File: src/rtl/multi_clk_divider.sv
`default_nettype none
// ============================================================================
// Module   : multi_clk_divider
// Purpose  : Generates NCH independent divided clocks from one system clock.
//            Each channel has a runtime-programmable half-period, a run
//            enable and an optional one-cycle tick strobe per output toggle.
//            Divisor writes go to a per-channel shadow register and are
//            loaded into the active divisor only at a period boundary (or
//            immediately while the channel is idle), so outputs never glitch.
// Ports    : clk        in   system clock, all logic on posedge
//            rst        in   asynchronous active-high reset
//            en         in   [NCH]   per-channel run enable
//            cfg_valid  in   divisor write request
//            cfg_ch     in   [3]     target channel (>= NCH: accepted, dropped)
//            cfg_div    in   [WIDTH] new half-period in clk cycles (0 -> 1)
//            cfg_ready  out  write can be accepted this cycle
//            clk_out    out  [NCH]   divided square waves, 50% duty
//            tick       out  [NCH]   one-cycle strobe per clk_out toggle
// Config   : define CLKDIV_TICK_EN to build the tick registers; otherwise
//            tick is tied low and clk_out behaviour is unchanged.
// Revision : 1.0 - initial release
// ============================================================================
module multi_clk_divider #(
  parameter int NCH         = 2,
  parameter int WIDTH       = 32,
  parameter int DEFAULT_DIV = 50000000
) (
  input  logic             clk,
  input  logic             rst,
  input  logic [NCH-1:0]   en,
  input  logic             cfg_valid,
  input  logic [2:0]       cfg_ch,
  input  logic [WIDTH-1:0] cfg_div,
  output logic             cfg_ready,
  output logic [NCH-1:0]   clk_out,
  output logic [NCH-1:0]   tick
);

  localparam logic [WIDTH-1:0] c_ONE       = WIDTH'(1);
  // A zero reset divisor would stall the counter compare; clamp it to 1.
  localparam logic [WIDTH-1:0] c_RESET_DIV = (DEFAULT_DIV == 0) ? c_ONE : WIDTH'(DEFAULT_DIV);

  logic [NCH-1:0]   pending;
  logic             cfg_accept;
  logic [WIDTH-1:0] cfg_div_sat;

  // Ready reflects only the addressed channel's pending flag; writes to a
  // channel index that does not exist are always accepted and discarded.
  always_comb begin
    cfg_ready = 1'b1;
    for (int i = 0; i < NCH; i++) begin
      if (cfg_ch == 3'(i)) begin
        cfg_ready = ~pending[i];
      end
    end
  end

  assign cfg_accept  = cfg_valid & cfg_ready;
  assign cfg_div_sat = (cfg_div == '0) ? c_ONE : cfg_div;

  generate
    for (genvar g = 0; g < NCH; g++) begin : g_ch
      logic [WIDTH-1:0] cnt_q, cnt_d;
      logic [WIDTH-1:0] active_div_q, active_div_d;
      logic [WIDTH-1:0] shadow_div_q, shadow_div_d;
      logic             pending_q, pending_d;
      logic             clk_out_q, clk_out_d;
      logic             wrap;
      logic             wr_hit;

      assign wr_hit = cfg_accept && (cfg_ch == 3'(g));
      // active_div is never 0, so active_div-1 cannot underflow. The >=
      // keeps the compare safe even if cnt were ever past the terminal value.
      assign wrap   = en[g] && (cnt_q >= (active_div_q - c_ONE));

      always_comb begin
        cnt_d        = cnt_q;
        active_div_d = active_div_q;
        shadow_div_d = shadow_div_q;
        pending_d    = pending_q;
        clk_out_d    = clk_out_q;

        if (en[g]) begin
          if (wrap) begin
            cnt_d     = '0;
            clk_out_d = ~clk_out_q;
            if (pending_q) begin
              active_div_d = shadow_div_q;
              pending_d    = 1'b0;
            end
          end else begin
            cnt_d = cnt_q + c_ONE;
          end
        end else begin
          // Idle: park the output low and load any waiting divisor at once.
          cnt_d     = '0;
          clk_out_d = 1'b0;
          if (pending_q) begin
            active_div_d = shadow_div_q;
            pending_d    = 1'b0;
          end
        end

        // A hit implies pending_q was clear (ready gated it), so this never
        // overrides a load that is happening on the same edge.
        if (wr_hit) begin
          shadow_div_d = cfg_div_sat;
          pending_d    = 1'b1;
        end
      end

      always_ff @(posedge clk or posedge rst) begin
        if (rst) begin
          cnt_q        <= '0;
          active_div_q <= c_RESET_DIV;
          shadow_div_q <= c_RESET_DIV;
          pending_q    <= 1'b0;
          clk_out_q    <= 1'b0;
        end else begin
          cnt_q        <= cnt_d;
          active_div_q <= active_div_d;
          shadow_div_q <= shadow_div_d;
          pending_q    <= pending_d;
          clk_out_q    <= clk_out_d;
        end
      end

      assign clk_out[g] = clk_out_q;
      assign pending[g] = pending_q;

`ifdef CLKDIV_TICK_EN
      logic tick_q, tick_d;

      // Registered on the same edge as the clk_out toggle it marks.
      always_comb begin
        tick_d = wrap;
      end

      always_ff @(posedge clk or posedge rst) begin
        if (rst) begin
          tick_q <= 1'b0;
        end else begin
          tick_q <= tick_d;
        end
      end

      assign tick[g] = tick_q;
`else
      assign tick[g] = 1'b0;
`endif
    end
  endgenerate

endmodule
`default_nettype wire

File: config.mk
export PLATFORM = asap7
export DESIGN_NAME = multi_clk_divider
export DESIGN_NICKNAME = d
export VERILOG_FILES = /design/src/rtl/multi_clk_divider.sv
export SDC_FILE = /design/constraint.sdc
export NUM_CORES = 1
export LEC_CHECK = 0
export BUFFER_PORTS_ARGS = -buffer_cell BUFx2_ASAP7_75t_R
export CAP_MARGIN = 5
export CELL_PAD_IN_SITES_DETAIL_PLACEMENT = 1
export CELL_PAD_IN_SITES_GLOBAL_PLACEMENT = 1
export CORE_MARGIN = 1
export CORE_UTILIZATION = 42
export CORNER = WC
export DETAILED_ROUTE_END_ITERATION = 16
export HOLD_SLACK_MARGIN = 8.0
export PLACE_DENSITY_LB_ADDON = 0.1
export SKIP_CTS_REPAIR_TIMING = 1
export SLEW_MARGIN = 20
export SYNTH_ARGS = -nofsm -noshare
export SYNTH_HDL_FRONTEND = slang
export SYNTH_SLANG_ARGS = --single-unit
File: constraint.sdc
# times in ps, capacitances in fF
create_clock -name clk -period 5010 [get_ports clk]
set_clock_uncertainty 20 [all_clocks]
set_input_delay 1503 -clock clk [delete_from_list [all_inputs] [get_ports clk]]
set_output_delay 1503 -clock clk [all_outputs]
set_load 2 [all_outputs]
# Word level (Yosys, flattened, before mapping)
# Index checks and enable logic that the tools add are counted.
# classes
n_mux	23
eq_ne	5
bitwise	5
n_lt_le_gt_ge	2
addsub	4
reduce_logical	6
# op_table
cell	n
32-bit two-way mux	11
32-bit by 1-bit adder with 32-bit output, second input constant	2
32-bit greater-or-equal comparator	2
32-bit by 1-bit subtractor with 32-bit output, second input constant	2
32-bit logical NOT	1
1-bit two-way mux	12
3-bit by 1-bit inequality test with 1-bit output, second input constant	2
1-bit logical AND	4
2-bit by 1-bit inequality test with 1-bit output, second input constant	2
1-bit NOT	4
3-bit by 1-bit equality test with 1-bit output, second input constant	1
3-bit logical NOT	1
1-bit AND	1
# totals
ff_bits	196
out_inout_bits	5
in_bits	40
word_cells	55

# Longest topological paths before layout
# Gate-level depths: netlist (run 1).
# logic_depth
depth_word	6
depth_mapped	15
ltp_nobuf	11

# Worst setup path after synthesis (run 1)
# No wires, ideal clock.
# synth_timing
kind	input -> output
from	in cfg_ch[0]
to	out cfg_ready
arrival_time_ps	1612.4
n_path_buf	0
path_stages	3
required_ps	3487.0
setup_slack_ps	1874.6
cell_sequence	AND2x2 > AO21x1 > OR3x1
# synth_between
elab_chain_len	3
elab_cells_between_ends	4
classes_between	eq/ne: 1; mux: 2; reduce/logical: 1
# synth_rtl
element	line_no	text
start: declaration	32	input logic [2:0] cfg_ch,
3-bit logical NOT	52	if (cfg_ch == 3'(i)) begin
1-bit two-way mux	52	
1-bit two-way mux (*)	52	
end: declaration	34	output logic cfg_ready,
# Every way passes the cells marked *; elsewhere a longest branch is shown, timed or not.

# Worst setup path after layout (run 1)
# Same ends and word-level chain as after synthesis.

==> results of run 1 <==
[layer usage]
layer | vias to the layer above | part of all wire | global-route usage
M3 | 415 | 0.49 | 0.177
M4 | 37 | 0.067 | 0.0278
M2 | 7290 | 0.43 | 0.223
M1 | 4666 | - | -
M6 | 0 | 0 | 0
M7 | - | 0 | 0
M5 | 0 | 0.012 | 0.0174
[worst reg2reg max path, stage delays in order (launching register included)]
cell and delay (ps):
DFFASRHQNx1_ASAP7_75t_R 130, AND5x1_ASAP7_75t_R 141, AND3x1_ASAP7_75t_R 115, AND2x2_ASAP7_75t_R 57, AND5x1_ASAP7_75t_R 91, XNOR2x2_ASAP7_75t_R 73, OA21x2_ASAP7_75t_R 40, OA211x2_ASAP7_75t_R 54
AO21x1_ASAP7_75t_R 34, AOI221x1_ASAP7_75t_R 54, BUFx3_ASAP7_75t_R 76, NOR2x1_ASAP7_75t_R 30, BUFx3_ASAP7_75t_R 87, AOI21x1_ASAP7_75t_R 56
[flip-flops by register name, summed over array words and instances (netlist names)]
register           cells
g_ch.active_div_q     64
g_ch.clk_out_q         2
g_ch.shadow_div_q     64
g_ch.pending_q         2
g_ch.cnt_q            64
[path summary, 6_finish.rpt]
check                      depth (start not counted)                       end                    start  slack [ps]
hold reg to reg                                    1   g_ch[1].active_div_q[9]  g_ch[1].shadow_div_q[9]          59
max in group asynchronous                          3  g_ch[1].active_div_q[19]                      rst        3301
min in group asynchronous                          2   g_ch[0].active_div_q[4]                      rst        1388
setup reg to reg                                  13   g_ch[1].active_div_q[1]  g_ch[1].active_div_q[4]        3916
setup / recovery                                   5                 cfg_ready                cfg_ch[0]        1815
hold / removal                                     1   g_ch[1].active_div_q[9]  g_ch[1].shadow_div_q[9]          59
[area by class of cell]
class | count | area, um^2 | share of cell area
Multi-Input combinational cell | 906 | 96.4 | 0.483
Sequential cell | 196 | 74.3 | 0.372
Tie cell | 198 | 8.66 | 0.0434
Timing Repair Buffer | 60 | 5.60 | 0.0281
Tap cell | 152 | 4.43 | 0.0222
Clock buffer | 20 | 3.92 | 0.0197
Inverter | 86 | 3.81 | 0.0191
Clock inverter | 12 | 2.42 | 0.0121
[logic make-up (layout without fill, tap and decap cells)]
| logic type | count (synthesis) | count (layout) | share of synthesized area |
|---|---|---|---|
| and+or+nand+nor | 461 | 461 | 0.239 |
| xor gates and xnor gates | 66 | 66 | 0.0589 |
| AOI/OAI and AO/OA | 370 | 370 | 0.232 |
| buffers and inverters | 158 | 178 | 0.0501 |
| adders and majority gates | 9 | 9 | 0.00657 |
| DFF | 196 | 196 | 0.413 |
| other | 2 | 198 | 0.000486 |
[through the flow]
step                instance area, um^2  std cells  power [W]  hold slack [ps]  setup WS [ps]
floorplan                           188       1458  0.0000732             59.0           1875
global placement                    192       1592  0.0000759             62.6           1816
detailed placement                  192       1592  0.0000763             63.5           1815
CTS                                 198       1624   0.000106             58.8           1815
global route                        200       1630   0.000109             62.0           1812
finish                              200       1630   0.000105             59.1           1815
[cells in the final DEF, fill, tap and decap left out, types with 23 or more instances in the layout]
master                   instances
OR4x1_ASAP7_75t_R               23
XNOR2x2_ASAP7_75t_R             46
TIEHIx1_ASAP7_75t_R            196
AND2x2_ASAP7_75t_R              49
OA21x2_ASAP7_75t_R             162
AO21x1_ASAP7_75t_R              41
NAND2x1_ASAP7_75t_R            125
OR3x1_ASAP7_75t_R               42
AOI21x1_ASAP7_75t_R             76
DFFASRHQNx1_ASAP7_75t_R        196
NOR2x1_ASAP7_75t_R              28
AND3x1_ASAP7_75t_R              93
BUFx2_ASAP7_75t_R               46
INVx1_ASAP7_75t_R               85
OR2x2_ASAP7_75t_R               25
OAI21x1_ASAP7_75t_R             24
AND4x1_ASAP7_75t_R              29
[report_power, final]
group	total, W	switching [W]	internal, W	leakage, nW
clock	0.0000293	0.0000150	0.0000142	104
combinational	0.0000283	0.0000116	0.0000153	1400
sequential	0.0000475	0.00000908	0.0000379	482
==> results.md, run 1 <==
| Group | Parameter | Value |
|:---|:---|:---|
| status | Run status | finished, final reports clean |
| sta | Setup repair after global routing missed its margin | no |
| synth | Cell area after synthesis | 180 um^2 |
| worst setup path | Most used cell along the critical path | BUFx2_ASAP7_75t_R |
| cts | Root buf cell | BUFx4_ASAP7_75t_R |
| global route | Total grt overflow | 0 |
| floorplanning | Core box area | 423 um^2 |
| synth | Leading post-synthesis cells by instance count | 196 x DFFASRHQNx1_ASAP7_75t_R, 162 x OA21x2_ASAP7_75t_R, 125 x NAND2x1_ASAP7_75t_R, 93 x AND3x1_ASAP7_75t_R, 86 x INVx1_ASAP7_75t_R |
| flow run | Maxcap violations | 0 |
| floorplanning | Vertical extent of the die | 22.7 um |
| drt | Wire per inst | 2.30 um |
| worst setup path | List of cells traversed by the critical path | BUFx2 -> AND2x2 -> AO21x1 -> OR3x1 -> BUFx2 |
| floorplanning | Effective utilization at floorplan | 0.425 |
| drt | M3 layer wire length in the routed design | 1.84 mm |
| layout | Number of nets at the end of the flow | 1,505 |
| synth | Area share of the largest cell type after synthesis | 0.413 |
| placed design | Final RePlAce weighted congestion | 0.550 |
| worst hold path | Min-delay worst type | reg -> reg |
| power and ir drop | Power density of the placed cells | 526 nW/um^2 |
| drt | Iter 0 DRT Violations | 334 |
| worst setup path | Maximum net fanout on the critical path | 3 |
| worst setup path | Cell with the largest stage delay on the worst path | OR3x1_ASAP7_75t_R |
| cts | Clk sinks | 196 |
| cts | CTS HTree Levels | 4 |
| synth | Instance count of the mapped netlist | 1,262 |
| global route | Maximum number of pins on one net before global-route repair | 66 |
| sta | Max Transition Viols Final | 0 |
| synth | Async S/R FF share, synth | 1.00 |
| global route | First-pass GRT wire length | 5.99 mm |
| worst setup path | Sum of buffers and inverters on the critical path | 2 |
| power and ir drop | Static power due to leakage | 1990 nW |
| worst setup path | Cell family with the largest share of critical-path delay | simple AND/OR/NAND/NOR gates |
| worst setup path | Worst path required time | 3487 ps |
| floorplanning | Row count | 76 |
| worst setup path | Endpoint type of the worst setup path | output pin |
| sta | Final worst path period share | 0.638 |
| worst setup path | Setup Crit Path Kind | in -> out |
| cts | CTS tree | done |
| power and ir drop | Worst vdd rail ir drop | 0.000292 V |
| drt | M4 wire len | 251 um |
| sta | Shortest period the worst path allows | 3195 ps |
| drt | Remaining DRCs | 0 |
| global route | Total global-route track usage | 0.0906 |
| floorplanning | Number of primary I/O pins | 45 |
| synth | Cell with the most instances after synthesis | DFFASRHQNx1_ASAP7_75t_R |
| sta | # setup viols final | 0 |
| worst setup path | Worst path arrival time | 1672 ps |
| sta | Transition at the pin with the smallest max-transition slack | 235 ps |
| sta | Peak Freq | 0.313 GHz |
| worst setup path | Critical path's largest stage delay | 44 ps |
| layout | Fraction of layout instances using a drive strength above 1 | 0.296 |
| layout | Final standard cell utilization of the core | 0.471 |
| drt | Pre-antenna DRT Iters | 4 |
| drt | Remaining antenna violation count after routing | 0 |
| synth | Top FF cell, synth | DFFASRHQNx1_ASAP7_75t_R |
| synth | Leading post-synthesis cells by cell area | DFFASRHQNx1_ASAP7_75t_R 41%, OA21x2_ASAP7_75t_R 9.2%, NAND2x1_ASAP7_75t_R 6.1% |
| drt | Wire length on M2 | 1.61 mm |
| cts | Number of buffers created by CTS | 17 |
| placed design | Dpl hpwl | 2.69 mm |
| sta | Worst slew margin | 0.266 |
| synth | Total of flip-flops plus latches after synthesis | 196 |
| drt | Drt total wl | 3.76 mm |
| layout | Area delta synth->final | 11.0% |
| cts | Number of buffers between clock root and the deepest sink | 2 |
| synth | Synth area leader | DFFASRHQNx1_ASAP7_75t_R |
| drt | Vias after detailed routing | 12,400 |
| layout | Count of antenna diodes in the layout | 0 |
| floorplanning | Die Area | 515 um^2 |
| global route | Number of global-route vias before repair | 11,600 |
| cts | Insertion delay to the later sink of the worst-skew pair | 137 ps |
| synth | Syn. warnings | 1 |
| synth | Distinct cells, synth | 39 |
| synth | Sequential-to-total area share from yosys stat | 0.413 |
| synth | Syn Area/Cell | 0.142 um^2 |
| sta | Total Negative Setup Slacks | 0 ps |
| placed design | Port Buffer Count | 42 |
| floorplanning | Die X-Extent | 22.7 um |
| sta | Fin. Hold Viols | 0 |
| drt | Via/cell ratio | 7.61 |
| layout | Layout filler cell count | 2,686 |
| cts | CTS clk-pin slew, worst paths | 30 ps |
| worst setup path | Crit path launch type | input port |
Power figures use the tool's default switching activity.
==> run 2: changes to the inputs <==
Settings changed: ABC_AREA from default to 1.
Clock period 5010 ps to 3300 ps, I/O delays scaled along.
==> run 2 against run 1 <==
  * Area after synthesis up 26%
  * First-iteration DRC count down 30%
  * Design area up 24%
  * Total power up 110%
  * Sequential power up 45%
  * Die area up 24%
  * Largest cell class unchanged
==> results.md, run 2 <==
| Group | Parameter | Value | Change |
|:---|:---|:---|:---|
| synth | Async S/R FF share, synth | 1.00 | unchanged |
| worst setup path | Worst path arrival time | 1151 ps | -520 ps |
| worst setup path | Crit path launch type | input port |  |
| synth | Distinct cells, synth | 36 | -7.7% |
| synth | Total of flip-flops plus latches after synthesis | 196 | unchanged |
| synth | Area share of the largest cell type after synthesis | 0.328 | -0.0852 |
| worst hold path | Cell depth of the worst hold path | 1 | unchanged |
| drt | Vias after detailed routing | 14,600 | +18% |
| global route | Maximum number of pins on one net before global-route repair | 74 | +12% |
| sta | Max Transition Viols Final | 0 | unchanged |
| power and ir drop | Static power due to leakage | 2300 nW | +16% |
| placed design | Port Buffer Count | 42 | unchanged |
| power and ir drop | Proportion of power drawn by flip-flops and latches | 0.309 | -0.143 |
| layout | Commonest non-fill, non-tap cells in the layout | 389 x NAND2x1_ASAP7_75t_R, 288 x INVx1_ASAP7_75t_R, 217 x NOR2x1_ASAP7_75t_R, 196 x DFFASRHQNx1_ASAP7_75t_R, 196 x TIEHIx1_ASAP7_75t_R |  |
| sta | Fin. Hold Viols | 0 | unchanged |
| sta | Total Negative Setup Slacks | 0 ps | unchanged |
| cts | CTS clk-pin slew, worst paths | 21 ps | -9 ps |
| worst setup path | Maximum net fanout on the critical path | 3 | unchanged |
| global route | First-pass GRT wire length | 7.15 mm | +19% |
| synth | Instance count of the mapped netlist | 1,815 | +44% |
| synth | Leading post-synthesis cells by instance count | 389 x NAND2x1_ASAP7_75t_R, 289 x INVx1_ASAP7_75t_R, 217 x NOR2x1_ASAP7_75t_R, 196 x DFFASRHQNx1_ASAP7_75t_R, 112 x AOI21x1_ASAP7_75t_R |  |
| power and ir drop | Sw frac | 0.424 | +0.0839 |
| floorplanning | Number of primary I/O pins | 45 | unchanged |
| drt | Remaining antenna violation count after routing | 0 | unchanged |
| floorplanning | Effective utilization at floorplan | 0.426 | +0.00121 |
| synth | Synth area leader | DFFASRHQNx1_ASAP7_75t_R |  |
| worst setup path | List of cells traversed by the critical path | BUFx2 -> OR3x1 -> INVx1 -> AOI22x1 -> BUFx2 |  |
| power and ir drop | Proportion of power drawn by the clock network | 0.258 | -0.020 |
| global route | Total grt overflow | 0 | unchanged |
| layout | Leading cell type in the layout, fill and taps excluded | NAND2x1_ASAP7_75t_R |  |
| sta | Worst slew margin | 0.322 | +0.0559 |
| synth | Cell area after synthesis | 227 um^2 | +26% |
| global route | Number of global-route vias before repair | 14,700 | +27% |
| synth | Syn Area/Cell | 0.125 um^2 | -12% |
| cts | CTS HTree Levels | 4 | unchanged |
| synth | Top FF cell, synth | DFFASRHQNx1_ASAP7_75t_R |  |
| drt | Drt total wl | 4.36 mm | +16% |
| worst setup path | Critical path's largest stage delay | 46 ps | about the same |
| layout | Area delta synth->final | 9.23% |  |
| global route | Total global-route track usage | 0.0865 | -0.00411 |
| worst setup path | Worst setup slack for register-to-register paths | 2286 ps | -1629 ps |
| sta | Final worst path period share | 0.655 |  |
| drt | Iter 0 DRT Violations | 235 | -30% |
| synth | Cell with the most instances after synthesis | NAND2x1_ASAP7_75t_R |  |
| drt | Remaining DRCs | 0 | unchanged |
| worst setup path | Cell with the largest stage delay on the worst path | OR3x1_ASAP7_75t_R |  |
| worst setup path | Beginning of the worst register-to-register path | g_ch[0].active_div_q[0] |  |
| worst hold path | Worst Min Path Start | g_ch[0].clk_out_q |  |
| worst hold path | Hold worst-path end | g_ch[0].clk_out_q |  |
| floorplanning | Vertical extent of the die | 25.2 um | +11% |
| synth | Syn. warnings | 1 | unchanged |
| sta | Transition at the pin with the smallest max-transition slack | 217 ps | -17.9 ps |
| sta | Setup repair after global routing missed its margin | no |  |
| synth | Sequential-to-total area share from yosys stat | 0.328 | -0.0852 |
| drt | Wire per inst | 1.97 um | -14% |
| cts | Number of buffers created by CTS | 17 | unchanged |
| sta | Shortest period the worst path allows | 2161 ps |  |
| layout | Final non-filler cell area | 247 um^2 | +24% |
| worst setup path | Most used cell along the critical path | BUFx2_ASAP7_75t_R |  |
| layout | Count of antenna diodes in the layout | 0 | unchanged |
| power and ir drop | Fraction of power consumed by combinational cells | 0.434 | +0.164 |
| floorplanning | Row count | 85 | +12% |
| worst setup path | Worst path required time | 2290 ps | -1197 ps |
| worst setup path | Setup Crit Path Kind | in -> out |  |
| layout | Fraction of layout instances using a drive strength above 1 | 0.140 | -0.156 |
| cts | Root buf cell | BUFx8_ASAP7_75t_R |  |
| synth | Leading post-synthesis cells by cell area | DFFASRHQNx1_ASAP7_75t_R 33%, NAND2x1_ASAP7_75t_R 15%, NOR2x1_ASAP7_75t_R 8.4% |  |
| cts | Number of buffers between clock root and the deepest sink | 2 | unchanged |
| floorplanning | Die Area | 636 um^2 | +24% |
| sta | Final WS setup | 1139 ps | -677 ps |
| worst setup path | Worst R2R Path Depth | 18 | +5 |
| worst setup path | Destination of the worst register-to-register timing path | g_ch[0].active_div_q[3] |  |
| flow run | Maxcap violations | 0 | unchanged |
| placed design | Dpl hpwl | 3.50 mm | +30% |
| sta | # setup viols final | 0 | unchanged |
| layout | Layout filler cell count | 3,613 | +35% |
| power and ir drop | Worst vdd rail ir drop | 0.000362 V | +24% |
| layout | Number of nets at the end of the flow | 2,070 | +38% |
| floorplanning | Core box area | 532 um^2 | +26% |
| cts | Insertion delay to the later sink of the worst-skew pair | 121 ps | -16 ps |
| drt | Via/cell ratio | 6.60 | -13% |
| layout | Leading registers by flop count | g_ch.active_div_q: 64 flops, g_ch.cnt_q: 64 flops, g_ch.shadow_div_q: 64 flops |  |
| layout | Final standard cell utilization of the core | 0.465 | -0.00610 |
| worst hold path | Min-delay worst type | reg -> reg |  |
| drt | Pre-antenna DRT Iters | 3 | -1 |
| sta | Peak Freq | 0.463 GHz |  |
| power and ir drop | Power density of the placed cells | 904 nW/um^2 | +72% |
| cts | CTS tree | done |  |
| placed design | Final RePlAce weighted congestion | 0.559 | +1.6% |
| power and ir drop | Internal Power | 0.000127 W | +88% |
| cts | Clk sinks | 196 | unchanged |
| power and ir drop | NetSw | 0.0000948 W | +170% |
| floorplanning | Die X-Extent | 25.2 um | +11% |
| worst setup path | Endpoint type of the worst setup path | output pin |  |
| placed design | Cell area after placement | 239 um^2 | +25% |
| status | Run status | finished, final reports clean |  |
| placed design | Pre-CTS setup slack | 1140 ps | -676 ps |
## run 2: worst max path at each step
stage / start / to / slack, ps
floorplan: rst / g_ch[0].active_div_q[12] / 971
global placement: cfg_ch[0] / cfg_ready / 1144
detailed placement: cfg_ch[0] / cfg_ready / 1140
CTS: cfg_ch[0] / cfg_ready / 1139
global route: cfg_ch[0] / cfg_ready / 1135
finish: cfg_ch[0] / cfg_ready / 1139
## run 2: final cells by class
| type | instances | area (um^2) | share of cell area |
|---|---|---|---|
| clock inverters | 7 | 0.919 | 0.00371 |
| flip-flops and latches | 196 | 74.3 | 0.300 |
| tie cells | 198 | 8.66 | 0.0350 |
| clock buffers | 25 | 6.66 | 0.0269 |
| multi-input cells | 1268 | 134 | 0.543 |
| well taps | 170 | 4.96 | 0.0200 |
| repair buffers | 56 | 4.68 | 0.0189 |
| inverters | 293 | 13.0 | 0.0524 |
## run 2: power by group through the flow
stage | sequential (W) | clock (W) | combinational (W)
floorplan | 0.0000673 | 0 | 0.0000906
global placement | 0.0000701 | 0 | 0.0000963
detailed placement | 0.0000702 | 0 | 0.0000973
CTS | 0.0000694 | 0.0000587 | 0.0000977
global route | 0.0000701 | 0.0000606 | 0.000103
finish | 0.0000691 | 0.0000576 | 0.0000970
## run 2: through the flow
stage               hold slack (ps)  cells  total power [W]
floorplan                      67.0   2011         0.000158
global placement               73.5   2177         0.000166
detailed placement             73.0   2177         0.000167
CTS                            72.9   2209         0.000226
global route                   78.1   2213         0.000234
finish                         71.9   2213         0.000224
## run 2: logic make-up (layout without fill, tap and decap cells)
kind of cell             after synthesis  after routing  share of synthesized area
other                                  2            198                   0.000386
flip-flops                           196            196                      0.328
adder cells (fa/ha/maj)               10             10                    0.00579
buffers and inverters                349            381                     0.0788
AND/OR/NAND/NOR                      906            906                      0.407
AO/OA/AOI/OAI                        302            302                      0.145
XOR/XNOR                              50             50                     0.0356
## run 2: critical path: cells and delay by family
kind	cells	cell delay [ps]
buffers and inverters	3	90
and+or+nand+nor	1	46
AOI/OAI and AO/OA	1	25
## run 2: routing by layer
metal,wire [um],GRT usage
M7,0,0
M6,0,0
M5,57,0.0170
M4,191,0.0183
M3,2240,0.181
M2,1880,0.204
==> run 3: changes to the inputs <==
Clock period 3300 ps to 1920 ps, I/O delays scaled along.
==> run 3 against run 2 <==
  * Design area fell by 0.28%
  * Largest power group unchanged
  * Utilization down 0.13 points
  * Worst hold slack improved by 3.0 ps
  * Largest cell class unchanged
  * Routed wire length increased by 1.2%
  * Count of clock-buffer cells in the layout shrank 5
  * Sequential power is 71% higher
  * Setup slack worse by 550 ps
==> results.md, run 3 (synthesis results as in run 2) <==
| Group | Parameter | Value | Change |
|:---|:---|:---|:---|
| placed design | Final RePlAce weighted congestion | 0.553 | -1.1% |
| worst setup path | Worst path required time | 1324 ps | -966 ps |
| placed design | Cell count after placement | 2,177 | unchanged |
| power and ir drop | Total Power Consumption | 0.000378 W | +69% |
| sta | Fin. Hold Viols | 0 | unchanged |
| worst setup path | Worst path arrival time | 733 ps | -419 ps |
| drt | Wire per inst | 2.00 um | +1.4% |
| floorplanning | Die X-Extent | 25.2 um | unchanged |
| cts | Insertion delay to the later sink of the worst-skew pair | 122 ps | about the same |
| sta | Transition at the pin with the smallest max-transition slack | 236 ps | +19.2 ps |
| layout | Layout filler cell count | 3,610 | -0.083% |
| drt | Remaining antenna violation count after routing | 0 | unchanged |
| sta | Worst slew margin | 0.262 | -0.0600 |
| power and ir drop | Worst vdd rail ir drop | 0.000579 V | +60% |
| status | Run status | finished, final reports clean |  |
| sta | Final worst path period share | 0.692 |  |
| worst setup path | Worst setup slack for register-to-register paths | 886 ps | -1400 ps |
| worst setup path | Maximum net fanout on the critical path | 3 | unchanged |
| cts | Number of buffers created by CTS | 17 | unchanged |
| layout | Leading cell type in the layout, fill and taps excluded | NAND2x1_ASAP7_75t_R |  |
| layout | Number of nets at the end of the flow | 2,066 | -0.19% |
| cts | Clk sinks | 196 | unchanged |
| drt | Remaining DRCs | 0 | unchanged |
| cts | Root buf cell | BUFx8_ASAP7_75t_R |  |
| sta | Setup repair after global routing missed its margin | no |  |
| layout | Multi-input gate area | 134 um^2 | unchanged |
| worst hold path | Min-delay worst type | reg -> reg |  |
| cts | CTS clk-pin slew, worst paths | 22 ps | +2 ps |
| layout | FF/Latch Area | 74.3 um^2 | unchanged |
| power and ir drop | Static power due to leakage | 2270 nW | -1.2% |
| worst setup path | Endpoint type of the worst setup path | output pin |  |
| floorplanning | Row count | 85 | unchanged |
| floorplanning | Number of primary I/O pins | 45 | unchanged |
| placed design | Pre-CTS setup slack | 591 ps | -549 ps |
| global route | First-pass GRT wire length | 7.18 mm | +0.32% |
| floorplanning | Die Area | 636 um^2 | unchanged |
| floorplanning | Vertical extent of the die | 25.2 um | unchanged |
| placed design | Dpl hpwl | 3.56 mm | +1.7% |
| floorplanning | Core box area | 532 um^2 | unchanged |
| sta | Final Hold Slack | 74.9 ps | +3.02 ps |
| cts | Number of buffers between clock root and the deepest sink | 2 | unchanged |
| cts | CTS HTree Levels | 4 | unchanged |
| layout | Fraction of layout instances using a drive strength above 1 | 0.138 | -0.00169 |
| sta | Max Transition Viols Final | 0 | unchanged |
| layout | Area delta synth->final | 8.93% |  |
| drt | Vias after detailed routing | 14,500 | -0.46% |
| global route | Total grt overflow | 0 | unchanged |
| placed design | Port Buffer Count | 42 | unchanged |
| layout | Count of antenna diodes in the layout | 0 | unchanged |
| worst setup path | Setup Crit Path Kind | in -> out |  |
| sta | Final WS setup | 591 ps | -547 ps |
| sta | Peak Freq | 0.753 GHz |  |
| cts | CTS tree | done |  |
| global route | Total global-route track usage | 0.0873 | +0.000740 |
| drt | Pre-antenna DRT Iters | 4 | +1 |
| layout | Final Instance Count excl. Fillers | 2,209 | -0.18% |
| layout | Leading registers by flop count | g_ch.active_div_q: 64 flops, g_ch.cnt_q: 64 flops, g_ch.shadow_div_q: 64 flops |  |
| drt | Drt total wl | 4.42 mm | +1.2% |
| global route | Maximum number of pins on one net before global-route repair | 66 | -11% |
| sta | # setup viols final | 0 | unchanged |
| worst setup path | Crit path launch type | input port |  |
| flow run | Maxcap violations | 0 | unchanged |
| sta | Shortest period the worst path allows | 1329 ps |  |
| power and ir drop | Power density of the placed cells | 1530 nW/um^2 | +70% |
| drt | Via/cell ratio | 6.58 | -0.28% |
| sta | Total Negative Setup Slacks | 0 ps | unchanged |
| layout | Commonest non-fill, non-tap cells in the layout | 389 x NAND2x1_ASAP7_75t_R, 288 x INVx1_ASAP7_75t_R, 217 x NOR2x1_ASAP7_75t_R, 196 x DFFASRHQNx1_ASAP7_75t_R, 196 x TIEHIx1_ASAP7_75t_R |  |
| drt | Iter 0 DRT Violations | 211 | -10% |
| floorplanning | Effective utilization at floorplan | 0.426 | unchanged |
| global route | Number of global-route vias before repair | 14,500 | -1.1% |
==> run 3: cell count changes in the layout (fill, tap and decap cells not counted) <==
cell	delta
BUFx10_ASAP7_75t_R	-4
BUFx4f_ASAP7_75t_R	-2
BUFx8_ASAP7_75t_R	-3
CKINVDCx6p67_ASAP7_75t_R	+2
INVx3_ASAP7_75t_R	+2
INVx4_ASAP7_75t_R	+3
INVx5_ASAP7_75t_R	-1
INVx6_ASAP7_75t_R	-1
==> run 3: report_power, final <==
part	internal (W)	total [W]	switching (W)
sequential	0.0000960	0.000118	0.0000220
combinational	0.0000623	0.000165	0.000101
clock	0.0000528	0.0000945	0.0000416
==> run 3: layout make-up <==
class	instances	share of cell area
multi-input cells	1268	0.544
flip-flops and latches	196	0.301
inverters	293	0.0526
tie cells	198	0.0351
clock buffers	20	0.0232
well taps	170	0.0201
repair buffers	52	0.0164
clock inverters	12	0.00733
==> run 3: path summary, 6_finish.rpt <==
check                                   startpoint                  endpoint  depth (start not counted)
hold / removal                   g_ch[0].clk_out_q         g_ch[0].clk_out_q                          1
setup reg to reg           g_ch[1].active_div_q[4]   g_ch[1].active_div_q[7]                         18
min in group asynchronous                      rst          g_ch[0].cnt_q[4]                          2
max in group asynchronous                      rst  g_ch[1].active_div_q[25]                          3
hold reg to reg                  g_ch[0].clk_out_q         g_ch[0].clk_out_q                          1
setup / recovery                         cfg_ch[0]                 cfg_ready                          5
==> run 3: through the flow <==
| step | cell area (um^2) | utilization |
|---|---|---|
| 2_1_floorplan | 235 | - |
| 3_3_place_gp | 239 | 0.450 |
| 3_5_place_dp | 239 | 0.450 |
| 4_1_cts | 247 | 0.464 |
| 5_1_grt | 247 | 0.464 |
| 6_report | 247 | 0.464 |
==> run 3: routing by layer <==
layer	up-vias	wire length (um)	part of all wire	global-route usage
M1	5855	-	-	-
M2	8302	1880	0.43	0.205
M3	347	2260	0.51	0.182
M4	40	211	0.048	0.0206
M5	0	62	0.014	0.0168
M6	0	0	0	0
M7	-	0	0	0
==> run 3: critical path, stage by stage <==
cell and delay [ps]:
BUFx2_ASAP7_75t_R 25, OR3x1_ASAP7_75t_R 44, INVx1_ASAP7_75t_R 20, AOI22x1_ASAP7_75t_R 23, BUFx2_ASAP7_75t_R 44
